`src/rtl/sub16sat_seq_pkg.sv`:
```
// Shared types and widths for the saturating step-down sequencer.
// Imported by the arithmetic cell and by the top level.
package sub16sat_seq_pkg;

  localparam int DATA_W = 16;
  localparam int CNT_W  = 8;
  localparam int BYTE_W = 8;

  typedef enum logic [1:0] {
    ST_IDLE = 2'd0,
    ST_RUN  = 2'd1,
    ST_DONE = 2'd2
  } state_t;

endpackage

```
`src/rtl/sat_sub_cell.sv`:
```
// Combinational subtract with optional clamp-at-zero on borrow.
// In eightbit mode only the low byte is stepped; the high byte passes through.
module sat_sub_cell
  import sub16sat_seq_pkg::*;
(
  input  logic [DATA_W-1:0] a,
  input  logic [DATA_W-1:0] b,
  input  logic              sat,
  input  logic              eightbit,
  output logic [DATA_W-1:0] z,
  output logic              borrow
);

  logic [DATA_W:0]   diff_w;
  logic [BYTE_W:0]   diff_b;
  logic [BYTE_W-1:0] low_byte;

  always_comb begin
    diff_w   = {1'b0, a} - {1'b0, b};
    diff_b   = {1'b0, a[BYTE_W-1:0]} - {1'b0, b[BYTE_W-1:0]};
    low_byte = '0;
    if (eightbit) begin
      // The byte borrow never propagates into bit 8.
      borrow   = diff_b[BYTE_W];
      low_byte = (borrow && sat) ? {BYTE_W{1'b0}} : diff_b[BYTE_W-1:0];
      z        = {a[DATA_W-1:BYTE_W], low_byte};
    end else begin
      borrow = diff_w[DATA_W];
      z      = (borrow && sat) ? {DATA_W{1'b0}} : diff_w[DATA_W-1:0];
    end
  end

endmodule

```
`src/rtl/sub16sat_seq.sv`:
```
// Runs count successive subtractions of step from init, emitting each result
// through a valid/ready slot; done pulses for one cycle when the run ends.
module sub16sat_seq
  import sub16sat_seq_pkg::*;
(
  input  logic              clk,
  input  logic              resetl,
  input  logic              start,
  input  logic [DATA_W-1:0] init,
  input  logic [DATA_W-1:0] step,
  input  logic [CNT_W-1:0]  count,
  input  logic              sat,
  input  logic              eightbit,
  input  logic              out_ready,
  output logic [DATA_W-1:0] r,
  output logic              out_valid,
  output logic              busy,
  output logic              done,
  output logic              uflow
);

  localparam logic [CNT_W-1:0] ONE_CNT = 1;

  state_t            state, state_next;
  logic [DATA_W-1:0] acc, step_q, next_val;
  logic [CNT_W-1:0]  rem;
  logic              sat_q, eightbit_q, borrow;
  logic              accept_start, produce, final_accept;

  sat_sub_cell u_cell (
    .a        (acc),
    .b        (step_q),
    .sat      (sat_q),
    .eightbit (eightbit_q),
    .z        (next_val),
    .borrow   (borrow)
  );

  always_comb begin
    state_next   = state;
    accept_start = 1'b0;
    produce      = 1'b0;
    final_accept = 1'b0;
    case (state)
      ST_IDLE: begin
        if (start) begin
          accept_start = 1'b1;
          state_next   = (count == '0) ? ST_DONE : ST_RUN;
        end
      end
      ST_RUN: begin
        // The run ends only once the last result has actually been taken.
        if (out_valid && out_ready && rem == '0) begin
          final_accept = 1'b1;
          state_next   = ST_DONE;
        end else if (rem != '0 && (!out_valid || out_ready)) begin
          produce = 1'b1;
        end
      end
      ST_DONE: state_next = ST_IDLE;
      default: state_next = ST_IDLE;
    endcase
  end

  always_ff @(posedge clk or negedge resetl) begin
    if (!resetl) state <= ST_IDLE;
    else         state <= state_next;
  end

  always_ff @(posedge clk or negedge resetl) begin
    if (!resetl) begin
      acc        <= '0;
      step_q     <= '0;
      rem        <= '0;
      sat_q      <= 1'b0;
      eightbit_q <= 1'b0;
      r          <= '0;
      out_valid  <= 1'b0;
      uflow      <= 1'b0;
    end else begin
      if (accept_start) begin
        acc        <= init;
        step_q     <= step;
        rem        <= count;
        sat_q      <= sat;
        eightbit_q <= eightbit;
        uflow      <= 1'b0;
      end
      if (produce) begin
        acc       <= next_val;
        r         <= next_val;
        out_valid <= 1'b1;
        rem       <= rem - ONE_CNT;
        if (borrow) uflow <= 1'b1;
      end else if (final_accept) begin
        out_valid <= 1'b0;
      end
    end
  end

  assign busy = (state == ST_RUN);
  assign done = (state == ST_DONE);

endmodule

```
`config.mk`:
```
export PLATFORM = ihp-sg13g2
export DESIGN_NAME = sub16sat_seq
export DESIGN_NICKNAME = d
export VERILOG_FILES = /design/src/rtl/sub16sat_seq_pkg.sv /design/src/rtl/sat_sub_cell.sv /design/src/rtl/sub16sat_seq.sv
export SDC_FILE = /design/constraint.sdc
export NUM_CORES = 1
export LEC_CHECK = 0
export ABC_AREA = 1
export BUFFER_PORTS_ARGS = -buffer_cell sg13g2_buf_2
export CAP_MARGIN = 20
export CORE_MARGIN = 22
export CORE_UTILIZATION = 50
export DETAILED_ROUTE_END_ITERATION = 7
export HOLD_SLACK_MARGIN = 0.05
export PLACE_DENSITY_LB_ADDON = 0.25
export SYNTH_ARGS = -nofsm -noshare
export SYNTH_HDL_FRONTEND = slang
export SYNTH_SLANG_ARGS = --single-unit
```
`constraint.sdc`:
```
create_clock -name clk -period 3.4 [get_ports clk]
set_input_delay 0.34 -clock clk [delete_from_list [all_inputs] [get_ports clk]]
set_output_delay 0.34 -clock clk [all_outputs]
set_load 0.05 [all_outputs]
```
==> results of run 1 <==
[flip-flops by register name (all words and copies together) (netlist names)]
register    cells
acc            16
eightbit_q      1
out_valid       1
r              16
rem             8
sat_q           1
state           2
step_q         16
uflow           1
[placed cells by master, fill, tap and decap left out, types with 2 or more instances in the layout]
| master | instances |
|---|---|
| a21oi_1 | 13 |
| a21oi_2 | 15 |
| a22oi_1 | 10 |
| buf_1 | 29 |
| buf_2 | 65 |
| buf_8 | 16 |
| dfrbpq_1 | 62 |
| inv_1 | 49 |
| mux2_1 | 3 |
| nand2_1 | 58 |
| nand2_2 | 23 |
| nand2b_1 | 12 |
| nand3_1 | 25 |
| nor2_1 | 29 |
| nor2_2 | 2 |
| nor2b_1 | 13 |
| nor3_1 | 3 |
| nor4_1 | 2 |
| o21ai_1 | 62 |
| xnor2_1 | 15 |
| xor2_1 | 5 |
[cell families after synthesis]
family | count (synthesis) | share of synthesized area [%]
DFF | 62 | 48.7
muxes | 3 | 0.872
buffers and inverters | 63 | 6.51
AOI/OAI and AO/OA | 100 | 16.1
xor gates and xnor gates | 20 | 4.65
and+or+nand+nor | 171 | 23.2
[area by class of cell]
class,count,area [um2]
Multi-Input combinational cell,294,2800
Timing Repair Buffer,94,800
Clock buffer,17,392
Clock inverter,2,10.9
Fill cell,656,4890
Inverter,49,274
Sequential cell,62,3040
[through the flow]
stage                     hold slack (ns)  cells  util [%]  setup WS, ns  area, um2
after floorplan                     0.268    419         -          1.55       6240
after global placement              0.288    499      56.6          1.36       6910
after detailed placement            0.293    499      56.6          1.27       6910
after CTS                           0.155    518      59.9          1.25       7310
after global routing                0.124    518      59.9         0.961       7310
final                               0.167    518      59.9          1.25       7310
[layer usage]
metal,vias to the layer above,global-route usage [%]
Metal1,1613,-
Metal2,1258,18.4
Metal3,68,11.2
Metal4,0,0
Metal5,-,0
[worst register-to-register path, stage delays in order, from the launching register on]
cell and delay [ns]:
dfrbpq_1 0.20, inv_4 0.04, nor2_2 0.04, o21ai_1 0.14, nand2_1 0.09, nand2_2 0.05, nand2_2 0.05, nand2_2 0.05
nand2_2 0.05, nand3_1 0.06, nand3_1 0.11, nand2_2 0.06, nand3_1 0.08, nand2_1 0.06, nand3_1 0.09, nand2_1 0.07
nand3_1 0.08, nand2_1 0.06, nand3_1 0.09, nand2_1 0.07, nand2_2 0.07, nand3_1 0.16, nand3_1 0.17, o21ai_1 0.08
[path summary, 6_finish.rpt]
path                                       startpoint               endpoint  slack, ns
worst max-delay path            step_q[0]$_DFFE_PN0P_       r[1]$_DFFE_PN0P_       1.25
worst min-delay path                          step[5]  step_q[5]$_DFFE_PN0P_       0.17
worst max register to register  step_q[0]$_DFFE_PN0P_       r[1]$_DFFE_PN0P_       1.25
worst min register to register      r[11]$_DFFE_PN0P_      r[11]$_DFFE_PN0P_       0.30
max in group asynchronous                      resetl        uflow$_DFF_PN0_       2.41
min in group asynchronous                      resetl     rem[3]$_DFFE_PN0P_       0.20
==> impl_metrics.yaml, run 1 <==
floorplan:
  die_area_um2: 24300
  taps: 0
  rows: 29
  core_area_um2: 12200
  die_y_um: 156
  io-pin-count: 66
  die_w_um: 156
  start_util_pct: 51.1
timing:
  setup_viol: 0
  fanout_violations: 1
  fin_crit_ns: 2.15
  rsz0062_at_grt: "false"
  final-max-slew-violation-count: 0
  slew_headroom_pct: 85.4
  hold_violations: 0
  worst_slew_pin_slew_ns: 0.365
  fmaxAchievable_mhz: 466
  fin_worst_skew_ns: 0.00975
  min_period_over_period_pct: 63.2
  fin_tns_setup_ns: 0
logic_synthesis:
  yosysSeqAreaShare_pct: 48.7
  synth_commonest_cells: "dfrbpq_1 (62), o21ai_1 (62), nand2_1 (58)"
  synthDistinctLibCells: 27
  synth_cells: 419
  synth_area_leaders: "dfrbpq_1 (49%), o21ai_1 (9.0%), nand2_1 (6.7%), inv_1 (4.1%), nand2_2 (4.0%)"
  netlist_area_um2: 6240
  avgSynthCellArea_um2: 14.9
  synth_ff_type: "dfrbpq_1"
  yosysTopAreaCellShare_pct: 48.7
  yosysWarnings: 1
  synth-seq-cells: 62
  synth_largest_area_cell: "dfrbpq_1"
  synth_nets: 465
worst_setup_path:
  cp-end-kind: "flip-flop"
  cp_slowest_stage_delay_ns: 0.20
  criticalPathCategory: "reg2reg"
  path_common_cell: "nand3_1"
  path_delay_family: "simple AND/OR/NAND/NOR gates"
  crit_buf_inv: 1
  required_ns: 3.60
  rr_worst_depth: 23
  critPathLaunchType: "flip-flop"
  path_cells: "inv_4 > nor2_2 > o21ai_1 > nand2_1 > nand2_2 > nand2_2 > nand2_2 > nand2_2 > nand3_1 > nand3_1 > nand2_2 > nand3_1 > nand2_1 > nand3_1 > nand2_1 > nand3_1 > nand2_1 > nand3_1 > nand2_1 > nand2_2 > nand3_1 > nand3_1 > o21ai_1"
  cp_slowest_cell: "dfrbpq_1"
  arrival_ns: 2.34
  path_max_fanout: 8
  worstSetupPathDepth: 23
global_routing:
  grt.total_usage_pct: 7.19
  antenna_found_initial: 0
  grt_max_degree: 17
  grt_pass1_vias: 3176
  grt_pass1_wl_mm: 19.4
  grt_overflow: 0
clocking:
  tritoncts: "done"
  cts_htree_levels: 4
  holdBufCountCts: 0
  clockRootBuffer: "buf_4"
  cts_setup_buffers: 0
  path_clk_slew_ns: 0.03
  clockBufferDepth: 2
  cts_num_sinks: 62
  postCtsResizedCells: 0
  clkLatencyLatePin_ns: 0.34
  cts_buffers: 17
place:
  portBuffers: 65
  hpwl_mm: 9.76
  routabilityCongestion: 0.518
final_layout:
  drive_gt1_share_pct: 23.9
  antenna_cells: 0
  nets: 564
  syn2layout_area_growth_pct: 17.1
worst_hold_path:
  hold-path-cell-count: 3
  min_path_type: "in2reg"
status:
  violations: "fanout limit"
  status: "complete, but fails checks"
drt:
  drtIter0Drc: 192
  via_count: 2939
  wl_mm: 12.1
  metal2_length_mm: 6.59
  routedWlPerCell_um: 23.3
  dr_wl_metal4_um: 343
  antenna_left: 0
  vias_per_cell: 5.67
  top_layer_used: "Metal4"
  drc_errors: 0
  metal3_length_mm: 5.16
  first_pass_iters: 4
flow_run:
  maxCapViolCount: 0
Power of run 1 is not shown: default switching activity piles up to over one toggle a cycle in this logic, so the estimate is an artifact.
==> run 2: changes to the inputs <==
==> constraint.sdc (replaced) <==
create_clock -name clk -period 1.85 [get_ports clk]
set_input_delay 0.185 -clock clk [delete_from_list [all_inputs] [get_ports clk]]
set_output_delay 0.185 -clock clk [all_outputs]
set_load 0.05 [all_outputs]
==> impl_metrics.yaml, run 2 (synthesis gave the netlist of run 1 again) <==
status:
  status: "complete, but fails checks"
  violations: "fanout limit, setup timing"
floorplan:
  die_w_um: 156
  core_area_um2: 12200
  taps: 0
  die_y_um: 156
  die_area_um2: 24300
  rows: 29
  io-pin-count: 66
  start_util_pct: 51.1
worst_setup_path:
  path_common_cell: "nand3_1"
  crit_buf_inv: 2
  cp_slowest_cell: "dfrbpq_1"
  required_ns: 2.06
  criticalPathCategory: "reg2reg"
  arrival_ns: 2.25
  path_delay_family: "simple AND/OR/NAND/NOR gates"
  critPathLaunchType: "flip-flop"
  path_max_fanout: 8
  path_cells: "inv_2 > nor2_2 > o21ai_1 > nand2_1 > nand2_2 > nand2_2 > nand2_2 > nand2_2 > nand3_1 > nand3_1 > nand2_2 > nand3_1 > nand2_1 > nand3_1 > nand2_1 > nand3_1 > nand2_1 > nand3_1 > nand2_1 > nand2_2 > nand3_1 > buf_8 > nand3_1 > a21oi_2"
  cp_slowest_stage_delay_ns: 0.18
  cp-end-kind: "flip-flop"
final_layout:
  antenna_cells: 0
  postLayoutCellArea_um2: 8180
  syn2layout_area_growth_pct: 31.0
  layout_common_cells: "buf_1 (90), buf_2 (68), o21ai_1 (62)"
  drive_gt1_share_pct: 23.0
  ff_latch_area_um2: 3040
  num-fill-cells: 638
  reg.largest.list: "acc (16), r (16), step_q (16)"
  multi_input_area_um2: 2830
  nets: 650
  final_common_cell: "buf_1"
  final_cells: 604
timing:
  final.setup.worst_slack_ns: -0.195
  hold_violations: 0
  fmaxAchievable_mhz: 489
  fanout_violations: 1
  worst_slew_pin_slew_ns: 0.238
  fin_crit_ns: 2.05
  slew_headroom_pct: 90.5
  min_period_over_period_pct: 111
  fin_worst_skew_ns: 0.00633
  rsz0062_at_grt: "true"
  final-max-slew-violation-count: 0
  setup_viol: 33
drt:
  wl_mm: 13.1
  routedWlPerCell_um: 21.8
  drc_errors: 0
  dr_wl_metal4_um: 285
  via_count: 3322
  drtIter0Drc: 228
  metal2_length_mm: 7.27
  metal3_length_mm: 5.58
  vias_per_cell: 5.50
  antenna_left: 0
  first_pass_iters: 4
global_routing:
  grt_pass1_vias: 3424
  antenna_found_initial: 0
  grt.total_usage_pct: 7.71
  grt_pass1_wl_mm: 21.1
  grt_overflow: 0
  grt_max_degree: 17
worst_hold_path:
  min_path_type: "in2reg"
clocking:
  cts_buffers: 17
  cts_htree_levels: 4
  path_clk_slew_ns: 0.03
  clkLatencyLatePin_ns: 0.33
  clockBufferDepth: 2
  clockRootBuffer: "buf_4"
  cts_num_sinks: 62
  tritoncts: "done"
place:
  placed_cells_incl_taps: 529
  portBuffers: 65
  hpwl_mm: 9.94
  placed_area_um2: 7160
  routabilityCongestion: 0.523
flow_run:
  maxCapViolCount: 0
[run 2: layout make-up]
type,count,share of cell area (%)
sequential,62,37.2
multi-input combinational,294,34.6
timing repair buffer,180,20.0
clock buffer,17,4.79
inverter,49,3.35
clock inverter,2,0.133
[run 2: worst reg2reg max path, stage by stage (launching register included)]
cell      delay (ns)
dfrbpq_1        0.18
inv_2           0.04
nor2_2          0.04
o21ai_1         0.12
nand2_1         0.09
nand2_2         0.05
nand2_2         0.05
nand2_2         0.04
nand2_2         0.05
nand3_1         0.06
nand3_1         0.11
nand2_2         0.05
nand3_1         0.09
nand2_1         0.06
nand3_1         0.09
nand2_1         0.06
nand3_1         0.09
nand2_1         0.06
nand3_1         0.09
nand2_1         0.06
nand2_2         0.06
nand3_1         0.07
buf_8           0.09
nand3_1         0.13
a21oi_2         0.09
[run 2: stage by stage]
step | TNS, ns | utilization, % | worst slack, ns | hold slack, ns
2_1_floorplan | 0 | - | 0.00771 | 0.268
3_3_place_gp | -2.94 | 58.6 | -0.108 | 0.284
3_5_place_dp | -5.76 | 58.6 | -0.200 | 0.289
4_1_cts | -4.33 | 66.8 | -0.153 | 0.0510
5_1_grt | -13.68 | 67.0 | -0.441 | 0.0506
6_report | -5.65 | 67.0 | -0.195 | 0.0678
[run 2: per-layer routing]
| layer | GRT usage (%) | share of wire [%] | up-vias |
|---|---|---|---|
| Metal4 | 0 | 2.2 | 2 |
| Metal3 | 11.8 | 42 | 58 |
| Metal2 | 20.0 | 55 | 1469 |
| Metal1 | - | - | 1793 |
| Metal5 | 0 | 0.046 | - |
[run 2: final timing paths]
path | start | slack (ns) | cells past startpoint | to
max in group asynchronous | resetl | 1.25 | 3 | step_q[11]$_DFFE_PN0P_
max | step_q[1]$_DFFE_PN0P_ | -0.20 | 24 | acc[3]$_DFFE_PN0P_
min | count[4] | 0.07 | 3 | rem[4]$_DFFE_PN0P_
max reg2reg | step_q[1]$_DFFE_PN0P_ | -0.20 | 24 | acc[3]$_DFFE_PN0P_
min in group asynchronous | resetl | 0.10 | 1 | rem[4]$_DFFE_PN0P_
min reg2reg | r[9]$_DFFE_PN0P_ | 0.30 | 2 | r[9]$_DFFE_PN0P_
[run 2: timing repair]
item	CTS	global route
endpoints found under the setup margin	33	33
pin swaps	2	3
gates resized for setup	10	0
hold endpoints to repair	19	1
setup buffers	35	5
hold buffers	19	1
gates cloned	0	0
Power of run 2 is left out for the same reason.
